This design was run with a modified .lib file in place of the original IHP SG13G2 PDK's. Gate delays, capacitances and power were changed (see the excerpt below), so these are not the results of the original IHP SG13G2. The PDK's .lef, .gds and wire RC files are unchanged.

File: config.mk
export PLATFORM = ihp-sg13g2
export DESIGN_NAME = packet_tx
export DESIGN_NICKNAME = d
export VERILOG_FILES = /design/src/rtl/packet_tx.sv
export SDC_FILE = /design/constraint.sdc
export NUM_CORES = 1
export LEC_CHECK = 0
export BUFFER_PORTS_ARGS = -buffer_cell sg13g2_buf_2
export CAP_MARGIN = 20
export CORE_MARGIN = 35
export CORE_UTILIZATION = 49
export DETAILED_ROUTE_END_ITERATION = 10
export LIB_FILES = /design/modified/sg13g2_stdcell_typ_1p20V_25C.lib
export PLACE_DENSITY_LB_ADDON = 0.1
export SETUP_SLACK_MARGIN = 0.3
export SYNTH_ARGS = -nofsm -noshare
export SYNTH_HDL_FRONTEND = slang
export SYNTH_SLANG_ARGS = --single-unit
File: constraint.sdc
create_clock -name clk_i -period 3.3 [get_ports clk_i]
set_clock_uncertainty 0.05 [all_clocks]
set_input_delay 0.165 -clock clk_i [delete_from_list [all_inputs] [get_ports clk_i]]
set_output_delay 0.165 -clock clk_i [all_outputs]
set_load 0.05 [all_outputs]
File: src/rtl/packet_tx.sv
// packet_tx: reply packet serializer (opcode, 0x00, LE length, payload); define PACKET_TX_CHECKSUM_EN to append an XOR trailer
module packet_tx #(
  parameter int WORD_W = 32
) (
  input  logic              clk_i,
  input  logic              rst_ni,
  input  logic              start_valid_i,
  output logic              start_ready_o,
  input  logic [7:0]        opcode_i,
  input  logic [15:0]       payload_len_i,
  input  logic              word_valid_i,
  output logic              word_ready_o,
  input  logic [WORD_W-1:0] word_i,
  output logic              tx_valid_o,
  input  logic              tx_ready_i,
  output logic [7:0]        tx_data_o,
  output logic              busy_o,
  output logic              len_err_o
);
  localparam int NB = WORD_W / 8;
  localparam int CW = $clog2(NB + 1);
`ifdef PACKET_TX_CHECKSUM_EN
  localparam bit          CK   = 1'b1;
  localparam logic [15:0] MAXP = 16'hFFFA;
`else
  localparam bit          CK   = 1'b0;
  localparam logic [15:0] MAXP = 16'hFFFB;
`endif
  localparam logic [15:0] HDR = CK ? 16'd5 : 16'd4;
  typedef enum logic [2:0] {
    IDLE, TX_OPCODE, TX_RESERVED, TX_LENGTH_LSB, TX_LENGTH_MSB, LOAD_WORD, TX_PAYLOAD, TX_CHECKSUM
  } state_t;
  state_t            r_state, w_state_n, w_tail;
  logic [15:0]       r_len, r_rem, w_plen;
  logic [WORD_W-1:0] r_shift, w_shift_n;
  logic [CW-1:0]     r_cnt;
  logic [7:0]        r_csum, r_tx_data, w_data_n;
  logic              r_tx_valid, r_len_err, w_start, w_tx_hs, w_word_hs;
  assign w_start       = start_valid_i && r_state == IDLE;
  assign w_tx_hs       = r_tx_valid && tx_ready_i;
  assign w_word_hs     = word_valid_i && r_state == LOAD_WORD;
  assign w_plen        = payload_len_i > MAXP ? MAXP : payload_len_i;
  assign w_shift_n     = r_shift >> 8;
  assign w_tail        = CK ? TX_CHECKSUM : IDLE;
  assign start_ready_o = r_state == IDLE;
  assign word_ready_o  = r_state == LOAD_WORD;
  assign busy_o        = r_state != IDLE;
  assign tx_valid_o    = r_tx_valid;
  assign tx_data_o     = r_tx_data;
  assign len_err_o     = r_len_err;
  // next byte is computed alongside next state so tx_data_o can be a plain register
  always_comb begin
    w_state_n = r_state;
    w_data_n  = r_tx_data;
    case (r_state)
      IDLE: if (w_start) begin
        w_state_n = TX_OPCODE;
        w_data_n  = opcode_i;
      end
      TX_OPCODE: if (w_tx_hs) begin
        w_state_n = TX_RESERVED;
        w_data_n  = 8'h00;
      end
      TX_RESERVED: if (w_tx_hs) begin
        w_state_n = TX_LENGTH_LSB;
        w_data_n  = r_len[7:0];
      end
      TX_LENGTH_LSB: if (w_tx_hs) begin
        w_state_n = TX_LENGTH_MSB;
        w_data_n  = r_len[15:8];
      end
      TX_LENGTH_MSB: if (w_tx_hs) begin
        w_state_n = r_rem == 16'd0 ? w_tail : LOAD_WORD;
        w_data_n  = r_csum ^ r_tx_data;
      end
      LOAD_WORD: if (w_word_hs) begin
        w_state_n = TX_PAYLOAD;
        w_data_n  = word_i[7:0];
      end
      TX_PAYLOAD: if (w_tx_hs) begin
        w_state_n = r_rem == 16'd1 ? w_tail : r_cnt == CW'(1) ? LOAD_WORD : TX_PAYLOAD;
        w_data_n  = r_rem == 16'd1 ? r_csum ^ r_tx_data : w_shift_n[7:0];
      end
      TX_CHECKSUM: if (w_tx_hs) w_state_n = IDLE;
      default: w_state_n = IDLE;
    endcase
  end
  always_ff @(posedge clk_i) begin
    if (!rst_ni) begin
      r_state    <= IDLE;
      r_tx_data  <= 8'h00;
      r_tx_valid <= 1'b0;
      r_len_err  <= 1'b0;
      r_len      <= 16'd0;
      r_rem      <= 16'd0;
      r_csum     <= 8'h00;
      r_shift    <= '0;
      r_cnt      <= '0;
    end else begin
      r_state    <= w_state_n;
      r_tx_data  <= w_data_n;
      r_tx_valid <= !(w_state_n inside {IDLE, LOAD_WORD});
      r_len_err  <= w_start && payload_len_i > MAXP;
      if (w_start) begin
        r_len  <= w_plen + HDR;
        r_rem  <= w_plen;
        r_csum <= 8'h00;
      end else if (w_tx_hs) begin
        r_csum <= r_csum ^ r_tx_data;
      end
      if (w_word_hs) begin
        r_shift <= word_i;
        r_cnt   <= CW'(NB);
      end else if (w_tx_hs && r_state == TX_PAYLOAD) begin
        r_shift <= w_shift_n;
        r_cnt   <= r_cnt - CW'(1);
        r_rem   <= r_rem - 16'd1;
      end
    end
  end
endmodule
File: ihp-sg13g2_excerpts/config.mk
# From ihp-sg13g2/config.mk (excerpt)
# The design's config.mk overrides what is set with ?=.
export DONT_USE_CELLS += \
sg13g2_lgcp_1 \
sg13g2_sighold \
sg13g2_slgcp_1 \
sg13g2_dfrbp_2
export IO_PLACER_V ?= Metal2
export IO_PLACER_H ?= Metal3
export MIN_ROUTING_LAYER    ?= Metal2
export MAX_ROUTING_LAYER    ?= Metal5
File: ihp-sg13g2_excerpts/tech.lef
# From ihp-sg13g2/lef/sg13g2_tech.lef (excerpt)
LAYER Metal2
  TYPE ROUTING ;
  DIRECTION VERTICAL ;
  PITCH 0.48 ;
  WIDTH 0.20 ;
END Metal2
LAYER Metal3
  TYPE ROUTING ;
  DIRECTION HORIZONTAL ;
  PITCH 0.42 ;
  WIDTH 0.20 ;
END Metal3
LAYER Metal4
  TYPE ROUTING ;
  DIRECTION VERTICAL ;
  PITCH 0.48 ;
  WIDTH 0.20 ;
END Metal4
LAYER Metal5
  TYPE ROUTING ;
  DIRECTION HORIZONTAL ;
  PITCH 0.42 ;
  WIDTH 0.20 ;
END Metal5
# From ihp-sg13g2/lef/sg13g2_stdcell.lef (excerpt)
SITE CoreSite
  CLASS CORE ;
  SIZE 0.48 BY 3.78 ;
END CoreSite
File: ihp-sg13g2_excerpts/setRC.tcl
# From ihp-sg13g2/setRC.tcl (excerpt)
# kohm/um and pF/um, for estimates until the routed wires are extracted.
set_layer_rc -layer Metal2 -resistance 2.53519E-03 -capacitance 1.69121E-04
set_layer_rc -layer Metal3 -resistance 1.54329E-03 -capacitance 1.82832E-04
set_layer_rc -layer Metal4 -resistance 6.31424E-04 -capacitance 1.66454E-04
set_layer_rc -layer Metal5 -resistance 6.84051E-04 -capacitance 8.57431E-05
set_wire_rc -signal -resistance 2.07259E-03 -capacitance 1.73072E-04
set_wire_rc -clock -resistance 2.48603E-03 -capacitance 1.44812E-04
File: ihp-sg13g2_excerpts/modified/cells.lib
/* modified .lib: these are not the original PDK's values */
/* Excerpt of the modified library that the flow read. It holds, for a selection of cell families,
   the type with the most instances after synthesis (run 1). It also covers part of the worst setup
   path after layout (run 1). Some of that path's arcs have their delay table, with only the index
   points near the path's slews and loads. Of an arc's conditions, only those that set its delay on
   the path are kept. Further tables are examples, with their first few index points only.
   Everything else is left out. */
/* /design/modified/sg13g2_stdcell_typ_1p20V_25C.lib (modified) */
library (sg13g2_stdcell_typ_1p20V_25C) {
  delay_model : table_lookup;
  capacitive_load_unit (1,pf);
  leakage_power_unit : "1pW";
  time_unit : "1ns";
  voltage_unit : "1V";
  nom_voltage : 1.2;
  power_lut_template (POWER_7x7ds1) {
    variable_1 : input_transition_time;
    variable_2 : total_output_net_capacitance;
  }
  lu_table_template (TIMING_DELAY_7x7ds1) {
    variable_1 : input_net_transition;
    variable_2 : total_output_net_capacitance;
  }
  power_lut_template (passive_POWER_7x1ds1) {
    variable_1 : input_transition_time;
  }
  cell (sg13g2_a21oi_1) {
    area : 9.072;
    cell_leakage_power : 163.702;
    pin (Y) {
      direction : "output";
      function : "!((A1*A2)+B1)";
      timing () {
        related_pin : "A2";
        timing_sense : negative_unate;
        timing_type : combinational;
        cell_fall (TIMING_DELAY_7x7ds1) {
          index_1 ("0.0186, 0.0966");
          index_2 ("0.001, 0.0234, 0.039");
          values ( \
            "0.0441637, 0.139625, 0.204276", \
            "0.0732505, 0.177339, 0.242525" \
          );
        }
      }
      internal_power () {
        related_pin : "B1";
        rise_power (POWER_7x7ds1) {
          index_1 ("0.0186, 0.0966, 0.174");
          index_2 ("0.001, 0.0234");
          values ( \
            "0.00332922, 0.00399347", \
            "0.00324097, 0.00362402", \
            "0.00346959, 0.00351037" \
          );
        }
      }
    }
    pin (A1) {
      direction : "input";
      capacitance : 0.00310434;
    }
    pin (A2) {
      direction : "input";
      capacitance : 0.00314097;
    }
    pin (B1) {
      direction : "input";
      capacitance : 0.00296464;
    }
  }
  cell (sg13g2_and2_1) {
    area : 9.072;
    cell_leakage_power : 167.884;
    pin (X) {
      direction : "output";
      function : "(A*B)";
      timing () {
        related_pin : "A";
        timing_sense : positive_unate;
        timing_type : combinational;
        cell_rise (TIMING_DELAY_7x7ds1) {
          index_1 ("0.0186, 0.0966");
          index_2 ("0.001, 0.0234, 0.039");
          values ( \
            "0.0576788, 0.117521, 0.155543", \
            "0.0856839, 0.146373, 0.184329" \
          );
        }
      }
    }
    pin (A) {
      direction : "input";
      capacitance : 0.00279682;
    }
    pin (B) {
      direction : "input";
      capacitance : 0.00278973;
    }
  }
  cell (sg13g2_buf_1) {
    area : 7.2576;
    cell_leakage_power : 97.079;
    pin (X) {
      direction : "output";
      function : "A";
      timing () {
        related_pin : "A";
        timing_sense : positive_unate;
        timing_type : combinational;
        cell_fall (TIMING_DELAY_7x7ds1) {
          index_1 ("0.0186, 0.0966, 0.174, 0.3294, 0.6408");
          index_2 ("0.001, 0.0234, 0.039");
          values ( \
            "0.060603, 0.124075, 0.16419", \
            "0.0983035, 0.163456, 0.203648", \
            "0.121234, 0.187984, 0.2283", \
            "0.152634, 0.223777, 0.263985", \
            "0.19397, 0.272863, 0.313111" \
          );
        }
      }
    }
    pin (A) {
      direction : "input";
      capacitance : 0.00262553;
    }
  }
  cell (sg13g2_dfrbpq_1) {
    area : 48.9888;
    cell_leakage_power : 418.623;
    pin (Q) {
      direction : "output";
      function : "IQ";
      timing () {
        related_pin : "CLK";
        timing_sense : non_unate;
        timing_type : rising_edge;
        cell_fall (TIMING_DELAY_7x7ds1) {
          index_1 ("0.0186, 0.0966");
          index_2 ("0.0234, 0.039");
          values ( \
            "0.315768, 0.368034", \
            "0.372748, 0.425221" \
          );
        }
      }
    }
    pin (CLK) {
      direction : "input";
      capacitance : 0.0026035;
      internal_power () {
        rise_power (passive_POWER_7x1ds1) {
          index_1 ("0.0186, 0.0966");
          values ( \
            "0.0198842, 0.0191889" \
          );
        }
      }
    }
    pin (D) {
      direction : "input";
      capacitance : 0.00133444;
    }
    pin (RESET_B) {
      direction : "input";
      capacitance : 0.00478146;
    }
    ff (IQ,IQN) {
      clear : "RESET_B'";
      clocked_on : "CLK";
      next_state : "D";
    }
  }
  cell (sg13g2_inv_1) {
    area : 5.4432;
    cell_leakage_power : 71.1936;
    pin (Y) {
      direction : "output";
      function : "!(A)";
      timing () {
        related_pin : "A";
        timing_sense : negative_unate;
        timing_type : combinational;
        cell_rise (TIMING_DELAY_7x7ds1) {
          index_1 ("0.0186, 0.0966");
          index_2 ("0.001, 0.0234, 0.039");
          values ( \
            "0.0252946, 0.104423, 0.157609", \
            "0.0489951, 0.156676, 0.211981" \
          );
        }
      }
    }
    pin (A) {
      direction : "input";
      capacitance : 0.00289612;
    }
  }
  cell (sg13g2_mux2_1) {
    area : 18.144;
    cell_leakage_power : 204.461;
    pin (X) {
      direction : "output";
      function : "(!S*A0)+(S*A1)";
      timing () {
        related_pin : "A0";
        timing_sense : positive_unate;
        timing_type : combinational;
        cell_rise (TIMING_DELAY_7x7ds1) {
          index_1 ("0.0186, 0.0966");
          index_2 ("0.001, 0.0234, 0.039");
          values ( \
            "0.0917597, 0.173782, 0.225339", \
            "0.133007, 0.215416, 0.267085" \
          );
        }
      }
    }
    pin (A0) {
      direction : "input";
      capacitance : 0.00258591;
    }
    pin (A1) {
      direction : "input";
      capacitance : 0.00268269;
    }
    pin (S) {
      direction : "input";
      capacitance : 0.00469679;
    }
  }
  cell (sg13g2_nand2_1) {
    area : 7.2576;
    cell_leakage_power : 101.557;
    pin (Y) {
      direction : "output";
      function : "!(A*B)";
      timing () {
        related_pin : "A";
        timing_sense : negative_unate;
        timing_type : combinational;
        cell_rise (TIMING_DELAY_7x7ds1) {
          index_1 ("0.0966, 0.174, 0.3294");
          index_2 ("0.001, 0.0234");
          values ( \
            "0.0607508, 0.180023", \
            "0.0753092, 0.226998", \
            "0.0935955, 0.299802" \
          );
        }
      }
      internal_power () {
        related_pin : "B";
        rise_power (POWER_7x7ds1) {
          index_1 ("0.0186, 0.0966, 0.174");
          index_2 ("0.001, 0.0234, 0.039");
          values ( \
            "0.00241687, 0.00259967, 0.00256909", \
            "0.00222786, 0.00243101, 0.00243744", \
            "0.002372, 0.0023546, 0.00240058" \
          );
        }
      }
    }
    pin (A) {
      direction : "input";
      capacitance : 0.00268391;
    }
    pin (B) {
      direction : "input";
      capacitance : 0.00276965;
    }
  }
  cell (sg13g2_nor2_1) {
    area : 7.2576;
    cell_leakage_power : 112.776;
    pin (Y) {
      direction : "output";
      function : "!(A+B)";
    }
    pin (A) {
      direction : "input";
      capacitance : 0.00279743;
    }
    pin (B) {
      direction : "input";
      capacitance : 0.00268554;
    }
  }
  cell (sg13g2_nor3_1) {
    area : 9.072;
    pin (Y) {
      direction : "output";
      function : "!(A+B+C)";
      timing () {
        related_pin : "C";
        timing_sense : negative_unate;
        timing_type : combinational;
        cell_rise (TIMING_DELAY_7x7ds1) {
          index_1 ("0.0966, 0.174");
          index_2 ("0.0234, 0.039");
          values ( \
            "0.273907, 0.405571", \
            "0.303021, 0.434385" \
          );
        }
      }
    }
    pin (A) {
      direction : "input";
      capacitance : 0.0027701;
    }
    pin (B) {
      direction : "input";
      capacitance : 0.00278048;
    }
    pin (C) {
      direction : "input";
      capacitance : 0.00266686;
    }
  }
  cell (sg13g2_o21ai_1) {
    area : 9.072;
    cell_leakage_power : 148.169;
    pin (Y) {
      direction : "output";
      function : "!((A1+A2)*B1)";
      timing () {
        related_pin : "B1";
        timing_sense : negative_unate;
        timing_type : combinational;
        when : "(!A1 * A2)";
        cell_rise (TIMING_DELAY_7x7ds1) {
          index_1 ("0.0186, 0.0966, 0.174");
          index_2 ("0.001, 0.0234");
          values ( \
            "0.0220175, 0.0872449", \
            "0.0419933, 0.123695", \
            "0.0525103, 0.154098" \
          );
        }
      }
    }
    pin (A1) {
      direction : "input";
      capacitance : 0.00340527;
    }
    pin (A2) {
      direction : "input";
      capacitance : 0.00337401;
    }
    pin (B1) {
      direction : "input";
      capacitance : 0.00324173;
    }
  }
  cell (sg13g2_or3_1) {
    area : 12.7008;
    cell_leakage_power : 129.238;
    pin (X) {
      direction : "output";
      function : "(A+B+C)";
      timing () {
        related_pin : "A";
        timing_sense : positive_unate;
        timing_type : combinational;
        cell_rise (TIMING_DELAY_7x7ds1) {
          index_1 ("0.0186, 0.0966");
          index_2 ("0.001, 0.0234, 0.039");
          values ( \
            "0.0787588, 0.16128, 0.214607", \
            "0.128639, 0.211642, 0.264919" \
          );
        }
      }
    }
    pin (A) {
      direction : "input";
      capacitance : 0.00236075;
    }
    pin (B) {
      direction : "input";
      capacitance : 0.00230014;
    }
    pin (C) {
      direction : "input";
      capacitance : 0.0021868;
    }
  }
  cell (sg13g2_tiehi) {
    area : 7.2576;
    cell_leakage_power : 47.6142;
    pin (L_HI) {
      direction : "output";
      function : "1";
    }
  }
  cell (sg13g2_xor2_1) {
    area : 14.5152;
    cell_leakage_power : 206.995;
    pin (X) {
      direction : "output";
      function : "(A^B)";
      timing () {
        related_pin : "A";
        timing_sense : non_unate;
        timing_type : combinational;
        cell_rise (TIMING_DELAY_7x7ds1) {
          index_1 ("0.0186, 0.0966, 0.174");
          index_2 ("0.001, 0.0234");
          values ( \
            "0.0886766, 0.287907", \
            "0.131883, 0.337888", \
            "0.158324, 0.379961" \
          );
        }
      }
    }
    pin (A) {
      direction : "input";
      capacitance : 0.0052282;
    }
    pin (B) {
      direction : "input";
      capacitance : 0.00467341;
    }
  }
}
The following results are with the modified .lib, not the original.
# Word level (Yosys, flattened, before mapping)
# Cells that the tools add are included.
dict set report totals {
  regBits 88
  word_cells 78
  inputBits 61
  out_inout_bits 13
}
dict set report classes {
  n_addsub 3
  muxes 29
  eq_ne 17
  bitwise_logic 2
  reduce_logical 16
  magnitude_cmp 1
}
# cell n
set op_table {}
lappend op_table {{16-bit two-way mux} 4}
lappend op_table {{32-bit two-way mux} 2}
lappend op_table {{8-bit two-way mux} 8}
lappend op_table {{8-bit case mux with 7 select lines} 1}
lappend op_table {{3-bit two-way mux} 12}
lappend op_table {{3-bit case mux with 8 select lines} 1}
lappend op_table {{16-bit by 3-bit adder with 16-bit output (second input constant)} 1}
lappend op_table {{16-bit by 1-bit equality test with 1-bit output (second input constant)} 1}
lappend op_table {{16-bit > comparator (second input constant)} 1}
lappend op_table {{16-bit zero test} 1}
lappend op_table {{16-bit by 1-bit subtractor with 16-bit output (second input constant)} 1}
lappend op_table {{3-bit equality test (second input constant)} 5}
lappend op_table {{2-bit inequality test (second input constant)} 5}
lappend op_table {{8-bit AND reduction} 1}
lappend op_table {{8-bit XOR} 1}
lappend op_table {{7-bit nonzero test} 1}
lappend op_table {{3-bit by 1-bit equality test with 1-bit output (second input constant)} 2}
lappend op_table {{3-bit by 2-bit equality test with 1-bit output (second input constant)} 2}
lappend op_table {{3-bit zero test} 2}
lappend op_table {{1-bit logical AND} 5}
lappend op_table {{2-bit by 1-bit inequality test with 1-bit output (second input constant)} 2}
lappend op_table {{2-bit nonzero test} 2}
lappend op_table {{2-bit OR reduction} 2}
lappend op_table {{3-bit nonzero test} 1}
lappend op_table {{other kinds (4)} 4}

# Depth between registers and ports, before layout
# Gate-level depths: netlist (run 1).
dict set report logic_depth {
  depth_word 8
  depth_mapped 9
}

# Worst setup path after synthesis (run 1)
# No wires, ideal clock.
dict set report synth_timing {
  path_kind {register to register}
  start {register r_tx_valid (netlist: tx_valid_o)}
  end {register r_rem[8]}
  required_ns 3.058
  n_path_buf 1
  setup_ns 0.192
  period_less_slack_ns 1.768
  stages_incl_launch_ff 8
  setup_slack_ns 1.532
  arrival_ns 1.526
  cell_sequence {dfrbpq_1 > nand2_1 > buf_1 > or4_1 > nor3_2 > nand2_2 > mux2_1 > a21oi_1}
}
dict set report synth_between {
  elab_chain_cells 4
}
# element line_no
set synth_lines {}
lappend synth_lines {{start, declared} 38} ;# logic r_tx_valid, r_len_err, w_start, w_tx_hs, w_word_hs;
lappend synth_lines {{start signal, assigned} 102} ;# r_tx_valid <= !(w_state_n inside {IDLE, LOAD_WORD});
lappend synth_lines {{1-bit logical AND} 40} ;# assign w_tx_hs = r_tx_valid && tx_ready_i;
lappend synth_lines {{1-bit logical AND} 114} ;# end else if (w_tx_hs && r_state == TX_PAYLOAD) begin
lappend synth_lines {{16-bit two-way mux} 114}
lappend synth_lines {{16-bit two-way mux} 111} ;# if (w_word_hs) begin
lappend synth_lines {{end signal, assigned} 106} ;# r_rem <= w_plen;
lappend synth_lines {{end signal, assigned} 117} ;# r_rem <= r_rem - 16'd1;
lappend synth_lines {{end, declared} 34} ;# logic [15:0] r_len, r_rem, w_plen;
# No other way between the ends.
# A chain may end at the register's enable or synchronous reset.

# Worst setup path after layout (run 1)
dict set report layout_timing {
  start {register r_state[0]}
  end {register r_rem[6]}
}
dict set report layout_between {
  elab_chain_cells 5
}
# element line_no
set layout_lines {}
lappend layout_lines {{start, declared} 33} ;# state_t r_state, w_state_n, w_tail;
lappend layout_lines {{start signal, assigned} 100} ;# r_state <= w_state_n;
lappend layout_lines {{3-bit zero test} 39} ;# assign w_start = start_valid_i && r_state == IDLE;
lappend layout_lines {{1-bit logical AND} 39}
lappend layout_lines {{16-bit two-way mux} 104} ;# if (w_start) begin
lappend layout_lines {{16-bit two-way mux} 114}
lappend layout_lines {{16-bit two-way mux (*)} 111}
# Every way passes the cells marked *; elsewhere a longest branch is shown, timed or not.

# The excerpt's cells in the synthesized netlist (run 1)
# lib_cell n area_um2
set synth_cell_usage {}
lappend synth_cell_usage {dfrbpq_1 80 3919.1}
lappend synth_cell_usage {a21oi_1 75 680.4}
lappend synth_cell_usage {nand2_1 66 479.0}
lappend synth_cell_usage {nor2_1 52 377.4}
lappend synth_cell_usage {o21ai_1 42 381.0}
lappend synth_cell_usage {buf_1 27 196.0}
lappend synth_cell_usage {mux2_1 24 435.5}
lappend synth_cell_usage {xor2_1 19 275.8}
lappend synth_cell_usage {nor3_1 11 99.8}
lappend synth_cell_usage {and2_1 10 90.7}
lappend synth_cell_usage {inv_1 9 49.0}
lappend synth_cell_usage {or3_1 7 88.9}
lappend synth_cell_usage {tiehi 1 7.3}
lappend synth_cell_usage {{types not in the excerpt (23)} 126 1443.1}
lappend synth_cell_usage {{all cells} 549 8522.9}

# Cell delays on the worst setup path of the routed design (run 1)
# Extracted parasitics: loads include the wires, and delays are computed at the effective capacitance, not at the whole load.
dict set report layout_path_start {
  path_kind {register to register}
  launch_clock_arrival_ns 0.4148
}
# lib_cell arc edge_in_out input_wire_delay_ns input_transition_ns load_pF cell_delay_ns out_arrival_ns
set layout_path_arcs {}
lappend layout_path_arcs {dfrbpq_1 CLK->Q rise->fall 0.0000 0.0422 0.0322 0.3624 0.7772}
lappend layout_path_arcs {buf_1 A->X fall->fall 0.0004 0.1571 0.0308 0.2016 0.9792}
lappend layout_path_arcs {nor3_1 C->Y fall->rise 0.0002 0.1174 0.0309 0.3447 1.3241}
lappend layout_path_arcs {nand2_1 B->Y rise->fall 0.0002 0.3922 0.0195 0.3259 1.6502}
lappend layout_path_arcs {buf_1 A->X fall->fall 0.0002 0.2482 0.0354 0.2355 1.8859}
lappend layout_path_arcs {buf_1 A->X fall->fall 0.0008 0.1341 0.0372 0.2104 2.0971}
lappend layout_path_arcs {nand2_1 A->Y fall->rise 0.0005 0.1390 0.0122 0.1375 2.2352}
lappend layout_path_arcs {nand3_1 B->Y rise->fall 0.0001 0.1132 0.0044 0.1459 2.3812}
lappend layout_path_arcs {o21ai_1 B1->Y fall->rise 0.0000 0.1051 0.0054 0.0598 2.4410}
lappend layout_path_arcs {a21oi_1 A2->Y rise->fall 0.0000 0.0784 0.0023 0.0722 2.5133}
dict set report layout_capture {
  arrival_ns 2.5133
  required_ns 3.4828
  setup_slack_ns 0.9695
}

The following results are with the modified .lib, not the original.
==> impl_metrics.tcl, run 1 <==
set metrics [dict create \
    gr-total-overflow 0 \
    synth_commonest_cells "dfrbpq_1, a21oi_1, nand2_1" \
    critPathCaptureType "flip-flop" \
    critPathArrivalTime_ns 2.51 \
    power.switching_mw 0.6066 \
    vias 4462 \
    ant_nets 0 \
    wire_per_inst_um 25.98 \
    synth_ff_type "dfrbpq_1" \
    clock_latency_ns 0.41 \
    cp-endpoint "r_rem[6]" \
    yosysMostFrequentCell "dfrbpq_1" \
    status "complete, but fails checks" \
    drt_wl_total_um 19610 \
    ios 74 \
    p_int_mw 3.555 \
    r2r_cells 9 \
    syn_inst 549 \
    worstReg2RegEnd "r_rem[6]" \
    drive_above_1_share_pct 12.98 \
    dp_slack_ns 1.030 \
    multiInputGateArea_mm2 0.004208 \
    regArea_mm2 0.003919 \
    fin_cells 755 \
    grt_pass1_vias 4593 \
    r2r_start "r_state[0]" \
    synthTopCellsByArea "dfrbpq_1, a21oi_1, nand2_1, mux2_1, o21ai_1" \
    worstPathRequired_ns 3.48 \
    setup_viol 0 \
    rows 34 \
    port_buffers 73 \
    synth_area_mm2 0.008524 \
    cts.clk_slew.worst_paths_ns 0.04 \
    fin_ws_ns 0.9695 \
    tns_ns 0 \
    drt_iter0_markers 184 \
    regToRegSetupSlack_ns 0.97 \
    worst_ir_drop_vdd_mv 3.818 \
    crit_path_start "r_state[0]" \
    die_h_um 201.9 \
    cts_tree "done" \
    drc 0 \
    seq_area_frac_synth_pct 45.98 \
    grt_util_all_layers_pct 6.395 \
    fmax_mhz 429.1 \
    fin_crit_ns 2.330 \
    rsz0062_at_grt "no" \
    taps 0 \
    die-area_mm2 0.04076 \
    drv_slew 0 \
    placeableCoreArea_mm2 0.01690 \
    power_frac_clock_pct 22.1 \
    ys_ff_latch 80 \
    grt_pass1_wl_um 30570 \
    p_leak_nw 387.4 \
    power_frac_seq_pct 62.7 \
    die_x_um 201.9 \
    fin_total_pwr_mw 4.162 \
    antenna_found_initial 0 \
    floorplan.initialDensity_pct 50.43 \
    ctsResizeCount 0 \
    num_antenna_cells 0 \
    grt_max_degree 17 \
    finalCritPeriodShare_pct 70.62 \
    cp_max_fo 8 \
    synth_top_area_cell "dfrbpq_1" \
    p_comb_share_pct 15.3 \
    tightest_slew_ns 0.4030 \
    avgSynthCellArea_um2 15.53 \
    cts_buffers 17 \
    violations "max-fanout violations" \
    ys_warn_count 1 \
    dpl.cell_count 707 \
    via_per_inst 5.910 \
    cts_max_path_buffers 2 \
    powerDensity_mw_per_mm2 390.5 \
    swShare_pct 14.58 \
    hold_viol_final 0 \
    cts.sinks 80 \
    hpwlAfterDp_um 15500 \
    crit_type "reg2reg" \
    area_growth_pct 25.03 \
    drv_cap 0 \
    cts_setup_buffers 0 \
    hold_class "in2reg" \
    nFillCells 898 \
    htree_levels 4 \
    startpoint_type "flip-flop" \
    nNetsFinal 818 \
    cts_root_buf "buf_4" \
    finalWeightedCongestion 0.5240 \
    max_slew_margin_pct 83.93 \
    synth_top_area_share_pct 45.98 \
    dr.pass1.iters 4 \
    synthDistinctLibCells 36 \
    drv_fanout 1 \
]
[routing by layer]
layer / wire, um / global-route usage (%) / vias up
Metal2: 10170 / 15.70 / 2006
Metal4: 722 / 0 / 0
Metal1: - / - / 2335
Metal3: 8717 / 10.41 / 121
Metal5: 0 / 0 / -
[layout make-up]
type	instances	share of cell area [%]
Clock buffer	17	3.677
Inverter	10	0.5277
Multi-Input combinational cell	418	39.48
Sequential cell	80	36.77
Tie cell	80	5.448
Timing Repair Buffer	150	14.10
[worst min-delay path by stage]
stage                           from           to  slack [ns]  cells past startpoint
CTS                 payload_len_i[8]     r_rem[8]       0.009                      3
finish              payload_len_i[8]     r_rem[8]        0.03                      3
detailed placement        word_i[19]  r_shift[19]        0.33                      3
global route        payload_len_i[8]     r_rem[8]       0.007                      3
floorplan                 word_i[16]  r_shift[16]        0.25                      2
global placement          word_i[20]  r_shift[20]        0.32                      3
[state kept, by name (all words and copies together), names as in the netlist]
register    flops
r_csum          8
len_err_o       1
r_cnt           3
tx_data_o       8
tx_valid_o      1
r_rem          16
r_shift        24
r_len          16
r_state         3
[placed cells by master, fill, tap and decap left out, types with 16 or more instances in the layout]
master	n
a21oi_1	75
tiehi	80
buf_1	46
buf_2	73
dfrbpq_1	80
nand2_1	66
buf_8	16
dlygate4sd3_1	31
nor2_1	52
o21ai_1	42
mux2_1	24
a22oi_1	30
xor2_1	19
[worst max-delay path, stage by stage (launching register included)]
cell and delay (ns):
dfrbpq_1 0.36, buf_1 0.20, nor3_1 0.34, nand2_1 0.33
buf_1 0.24, buf_1 0.21, nand2_1 0.14, nand3_1 0.15
o21ai_1 0.06, a21oi_1 0.07
[metrics by stage]
step | area [um2] | hold WS (ns) | util, %
3_5_place_dp | 9760 | 0.3310 | 57.74
3_3_place_gp | 9760 | 0.3240 | 57.74
5_1_grt | 10660 | 0.006503 | 63.05
2_1_floorplan | 9097 | 0.2478 | -
4_1_cts | 10660 | 0.008692 | 63.05
6_report | 10660 | 0.02528 | 63.05
[logic make-up after synthesis]
group	Yosys count	synth area share, %
other	1	0.08515
XOR/XNOR	23	3.917
AO/OA/AOI/OAI	163	18.91
flip-flops	80	45.98
buffers and inverters	50	4.577
multiplexers	24	5.109
AND/OR/NAND/NOR	208	21.42
[what timing repair did]
action                                  in CTS  in global routing
hold endpoints to repair                    34                  0
hold buffers                                31                  0
endpoints found under the setup margin       0                  0
[power groups by stage]
| stage | clock network [mW] | logic [mW] | registers (mW) |
|---|---|---|---|
| floorplan | 0 | 0.392 | 2.66 |
| global placement | 0 | 0.586 | 2.64 |
| detailed placement | 0 | 0.592 | 2.64 |
| CTS | 0.934 | 0.634 | 2.61 |
| global route | 0.971 | 0.684 | 2.61 |
| finish | 0.918 | 0.635 | 2.61 |
No activity file was read; power rests on OpenSTA's default activity.
==> run 2, diff against run 1 <==
--- a/config.mk
+++ b/config.mk
@@ -5,6 +5,7 @@
 export SDC_FILE = /design/constraint.sdc
 export NUM_CORES = 1
 export LEC_CHECK = 0
+export ABC_AREA = 1
 export BUFFER_PORTS_ARGS = -buffer_cell sg13g2_buf_2
 export CAP_MARGIN = 20
 export CORE_MARGIN = 35
==> constraint.sdc (replaced) <==
create_clock -name clk_i -period 2.12 [get_ports clk_i]
set_clock_uncertainty 0.05 [all_clocks]
set_input_delay 0.106 -clock clk_i [delete_from_list [all_inputs] [get_ports clk_i]]
set_output_delay 0.106 -clock clk_i [all_outputs]
set_load 0.05 [all_outputs]
The following results are with the modified .lib, not the original.
==> impl_metrics.tcl, run 2 <==
set metrics [dict create \
    fin_cells 810 \
    area_growth_pct 31.44 \
    grt_util_all_layers_pct 6.743 \
    largest_reg_flops 24 \
    htree_levels 4 \
    critPathCaptureType "flip-flop" \
    floorplan.initialDensity_pct 51.09 \
    gr-total-overflow 0 \
    drc 0 \
    final_common_cell "nor2_1" \
    dr.pass1.iters 4 \
    max_slew_margin_pct 85.93 \
    largest_register "r_shift" \
    rsz0062_at_grt "yes" \
    regToRegSetupSlack_ns 0.43 \
    final_area_mm2 0.01086 \
    synth_area_mm2 0.008259 \
    yosysMostFrequentCell "nor2_1" \
    drv_fanout 1 \
    final_cell_mix "nor2_1, tiehi, dfrbpq_1" \
    ys_warn_count 1 \
    fin_ws_ns 0.3954 \
    cp_max_fo 6 \
    wire_per_inst_um 24.97 \
    synthDistinctLibCells 32 \
    hold-worst-slack_ns 0.01679 \
    startpoint_type "primary input" \
    place_area_mm2 0.009500 \
    drive_above_1_share_pct 17.16 \
    setup_viol 0 \
    p_leak_nw 353.4 \
    port_buffers 73 \
    hold_class "in2reg" \
    tns_ns 0 \
    vias 4663 \
    ant_nets 0 \
    finalCritPeriodShare_pct 81.35 \
    drt_iter0_markers 314 \
    cts_tree "done" \
    hpwlAfterDp_um 15640 \
    synth_top_area_cell "dfrbpq_1" \
    cts_buffers 17 \
    clock_latency_ns 0.42 \
    num_antenna_cells 0 \
    violations "max-fanout violations" \
    grt_pass1_wl_um 30650 \
    worst_ir_drop_vdd_mv 4.819 \
    drt_wl_total_um 20230 \
    taps 0 \
    antenna_found_initial 0 \
    via_per_inst 5.757 \
    synth_commonest_cells "nor2_1, dfrbpq_1, nand2_1" \
    cts_max_path_buffers 2 \
    cts.sinks 80 \
    drv_cap 0 \
    nNetsFinal 873 \
    cts_root_buf "buf_4" \
    dpl.cell_count 730 \
    die_x_um 199.8 \
    seq_area_frac_synth_pct 47.46 \
    largestRegisters "r_shift: 24 flops, r_len: 16 flops, r_rem: 16 flops" \
    ios 74 \
    critPathArrivalTime_ns 1.91 \
    rows 33 \
    fmax_mhz 579.8 \
    avgSynthCellArea_um2 14.52 \
    placeableCoreArea_mm2 0.01617 \
    status "complete, but fails checks" \
    final_util_pct 67.15 \
    syn_inst 569 \
    cts.clk_slew.worst_paths_ns 0.04 \
    crit_type "in2reg" \
    drv_slew 0 \
    grt_pass1_vias 4532 \
    hold_viol_final 0 \
    fin_crit_ns 1.725 \
    tightest_slew_ns 0.3527 \
    ys_ff_latch 80 \
    synthTopCellsByArea "dfrbpq_1, nor2_1, a21oi_1, nand2_1, o21ai_1" \
    worstPathRequired_ns 2.30 \
    powerDensity_mw_per_mm2 552.1 \
    finalWeightedCongestion 0.5279 \
    grt_max_degree 17 \
    dp_slack_ns 0.2160 \
    synth_ff_type "dfrbpq_1" \
    fin_total_pwr_mw 5.994 \
    synth_top_area_share_pct 47.46 \
    die-area_mm2 0.03993 \
    die_h_um 199.8 \
]
## run 2: cell types whose count changed in the layout (fill, tap and decap cells not counted), moves of 10 or more
cell | previous run | this run
nor3_1 | 11 | 21
mux2_1 | 24 | 0
nor2_1 | 52 | 82
dlygate4sd3_1 | 31 | 51
nand2_2 | 1 | 15
inv_1 | 9 | 40
nor2b_1 | 6 | 27
xor2_1 | 19 | 6
a21oi_1 | 75 | 54
## run 2: worst paths after layout
| path | end | cells past startpoint | from |
|---|---|---|---|
| setup / recovery | r_len[8] | 10 | payload_len_i[5] |
| hold / removal | r_len[15] | 5 | start_valid_i |
| setup reg to reg | tx_valid_o | 9 | r_rem[6] |
| hold reg to reg | r_shift[29] | 2 | r_shift[29] |
## run 2: area by class of cell
cell class              instances  area (um2)
clock buffers                  17       391.9
fillers                       803        5311
inverters                      51       312.1
multi-input cells             412        3798
flip-flops and latches         80        3923
tie cells                      80       580.6
repair buffers                170        1851
## run 2: metal layers
layer	part of all wire, %	wire, um	GRT usage [%]	vias to the layer above
Metal1	-	-	-	2403
Metal2	52	10530	16.71	2112
Metal3	44	8853	10.64	144
Metal4	4.1	836	0.2757	4
Metal5	0.025	5	0	-
## run 2: critical path: stages
cell and delay (ns):
dlygate4sd3_1 0.44, buf_2 0.14, nand2_2 0.08, nor2_1 0.07
nand2_2 0.06, o21ai_1 0.10, nor4_2 0.26, a21oi_1 0.12
dlygate4sd3_1 0.47, o21ai_1 0.07
## run 2: logic make-up (layout without fill, tap and decap cells)
logic type	count (synthesis)	count (layout)	synth area share [%]
AND/OR/NAND/NOR	243	243	24.63
flip-flops	80	80	47.46
XOR/XNOR	12	12	2.109
buffers and inverters	76	238	6.702
other	1	80	0.08789
AO/OA/AOI/OAI	157	157	19.01
## run 2: power by group
part / internal (mW) / switching (mW)
clock network: 1.04 / 0.398
registers: 3.86 / 0.0467
logic: 0.341 / 0.310
## run 2: timing repair
item | CTS | global route
setup endpoints to repair | 9 | 40
hold endpoints to repair | 65 | 0
hold buffers | 51 | 0
setup buffers | 0 | 12
gates resized for setup | 2 | 7
pin swaps | 0 | 4
==> run 3, diff against run 2 <==
==> constraint.sdc (replaced) <==
create_clock -name clk_i -period 1.7 [get_ports clk_i]
set_clock_uncertainty 0.05 [all_clocks]
set_input_delay 0.085 -clock clk_i [delete_from_list [all_inputs] [get_ports clk_i]]
set_output_delay 0.085 -clock clk_i [all_outputs]
set_load 0.05 [all_outputs]
The following results are with the modified .lib, not the original.
==> impl_metrics.tcl, run 3 (synthesis results as in run 2) <==
set metrics [dict create \
    wl_metal3_um 9769 \
    largest_reg_flops 24 \
    dpl.cell_count 737 \
    violations "negative hold slack, max-fanout violations" \
    fin_crit_ns 1.649 \
    drt_iter0_markers 406 \
    swShare_pct 13.35 \
    wire_per_inst_um 26.19 \
    worstPathRequired_ns 1.88 \
    drv_slew 0 \
    floorplan.initialDensity_pct 51.09 \
    die_h_um 199.8 \
    ios 74 \
    grt_pass1_wl_um 34030 \
    crit_path_start "payload_len_i[7]" \
    drt_wl_total_um 23750 \
    cp-endpoint "r_len[11]" \
    grt_pass1_vias 5013 \
    fmax_mhz 606.5 \
    drive_above_1_share_pct 29.33 \
    grt_max_degree 17 \
    die_x_um 199.8 \
    max_slew_margin_pct 87.57 \
    die-area_mm2 0.03993 \
    hold_viol_final 1 \
    r2r_start "r_state[1]" \
    htree_levels 4 \
    crit_type "in2reg" \
    cts_max_path_buffers 2 \
    cp_max_fo 5 \
    via_per_inst 5.785 \
    dr.pass1.iters 4 \
    p_comb_share_pct 13.4 \
    ant_nets 0 \
    drc 0 \
    critPathArrivalTime_ns 1.82 \
    p_int_mw 6.896 \
    regToRegSetupSlack_ns 0.11 \
    powerDensity_mw_per_mm2 636.5 \
    worstReg2RegEnd "r_rem[3]" \
    vias 5247 \
    worst_ir_drop_vdd_mv 27.11 \
    power_frac_seq_pct 61.3 \
    final_cell_mix "buf_2, buf_1, tiehi" \
    final_util_pct 77.34 \
    cts_root_buf "buf_4" \
    r2r_cells 10 \
    status "complete, but fails checks" \
    antenna_found_initial 0 \
    cts_buffers 17 \
    hold-worst-slack_ns -0.01322 \
    largestRegisters "r_shift: 24 flops, r_len: 16 flops, r_rem: 16 flops" \
    nNetsFinal 955 \
    startpoint_type "primary input" \
    critPathCaptureType "flip-flop" \
    cts_tree "done" \
    tightest_slew_ns 0.3116 \
    area_growth_pct 51.38 \
    setup_viol 0 \
    p_leak_nw 311.2 \
    cts.sinks 80 \
    finalCritPeriodShare_pct 96.98 \
    finalWeightedCongestion 0.5341 \
    rows 33 \
    largest_register "r_shift" \
    drv_fanout 1 \
    taps 0 \
    port_buffers 73 \
    grt_util_all_layers_pct 7.472 \
    tns_ns 0 \
    rsz0062_at_grt "yes" \
    drv_cap 0 \
    power_frac_clock_pct 25.2 \
    placeableCoreArea_mm2 0.01617 \
    cts.clk_slew.worst_paths_ns 0.04 \
    clock_latency_ns 0.41 \
    wl_metal4_um 1459 \
    num_antenna_cells 0 \
    power.switching_mw 1.062 \
    hold_path_startpoint "payload_len_i[6]" \
    hold_class "in2reg" \
    fin_cells 907 \
    hpwlAfterDp_um 16020 \
    gr-total-overflow 0 \
    final_common_cell "buf_2" \
    metal2_length_um 12520 \
]
run 3: cell count changes in the layout (fill, tap and decap cells not counted), sizes merged:
cell	delta
dlygate4sd3	+3
dlygate4sd2	+2
buf	+92
run 3: what timing repair did:
action,CTS,global route
hold buffers,55,11
gates resized for setup,79,63
endpoints found under the setup margin,77,79
setup buffers,52,30
pin swaps,29,38
endpoints found under the hold margin,62,21
cloned,0,0
run 3: stage by stage:
step | worst slack [ns] | total power, mW | area (um2)
after floorplan | 0.1905 | 5.406 | 9045
after global placement | 0.02779 | 5.611 | 9647
after detailed placement | 0.04757 | 5.621 | 9647
after CTS | 0.1752 | 7.869 | 11890
after global routing | 0.02498 | 8.130 | 12500
final | 0.05132 | 7.958 | 12500
run 3: worst min-delay path by stage:
stage	end	slack (ns)	cells after the start
4_1_cts	r_len[6]	0.002	5
3_5_place_dp	r_shift[22]	0.24	3
6_report	len_err_o	-0.01	5
5_1_grt	len_err_o	-0.02	5
2_1_floorplan	r_len[15]	0.16	2
3_3_place_gp	r_shift[22]	0.24	3
run 3: cell type report:
cell class,count,area [um2]
flip-flops and latches,80,3937
multi-input cells,412,4077
repair buffers,252,3046
tie cells,80,580.6
clock buffers,32,500.8
fillers,648,3663
inverters,51,361.1
run 3: critical path, cell delays in order:
cell and delay (ns):
buf_2 0.06, dlygate4sd3_1 0.52, nand2_2 0.10, nor2_1 0.08, nand2_2 0.07, o21ai_1 0.13, nor4_2 0.31, nand2_2 0.18
buf_8 0.13, nor2_2 0.04, nor2_1 0.04, o21ai_1 0.06
run 3: routing by layer:
layer	share of wire, %	global-route usage (%)	vias to the layer above
Metal4	6.1	0.2426	2
Metal5	0.029	0	-
Metal1	-	-	2583
Metal2	53	19.28	2414
Metal3	41	11.24	248
run 3: power groups by stage:
stage               Clock, mW  Sequential, mW  Combinational (mW)
floorplan                   0            4.97               0.436
global placement            0            4.93               0.678
detailed placement          0            4.93               0.686
CTS                      2.02            4.88               0.966
global route             2.11            4.88                1.13
finish                   2.01            4.88                1.07
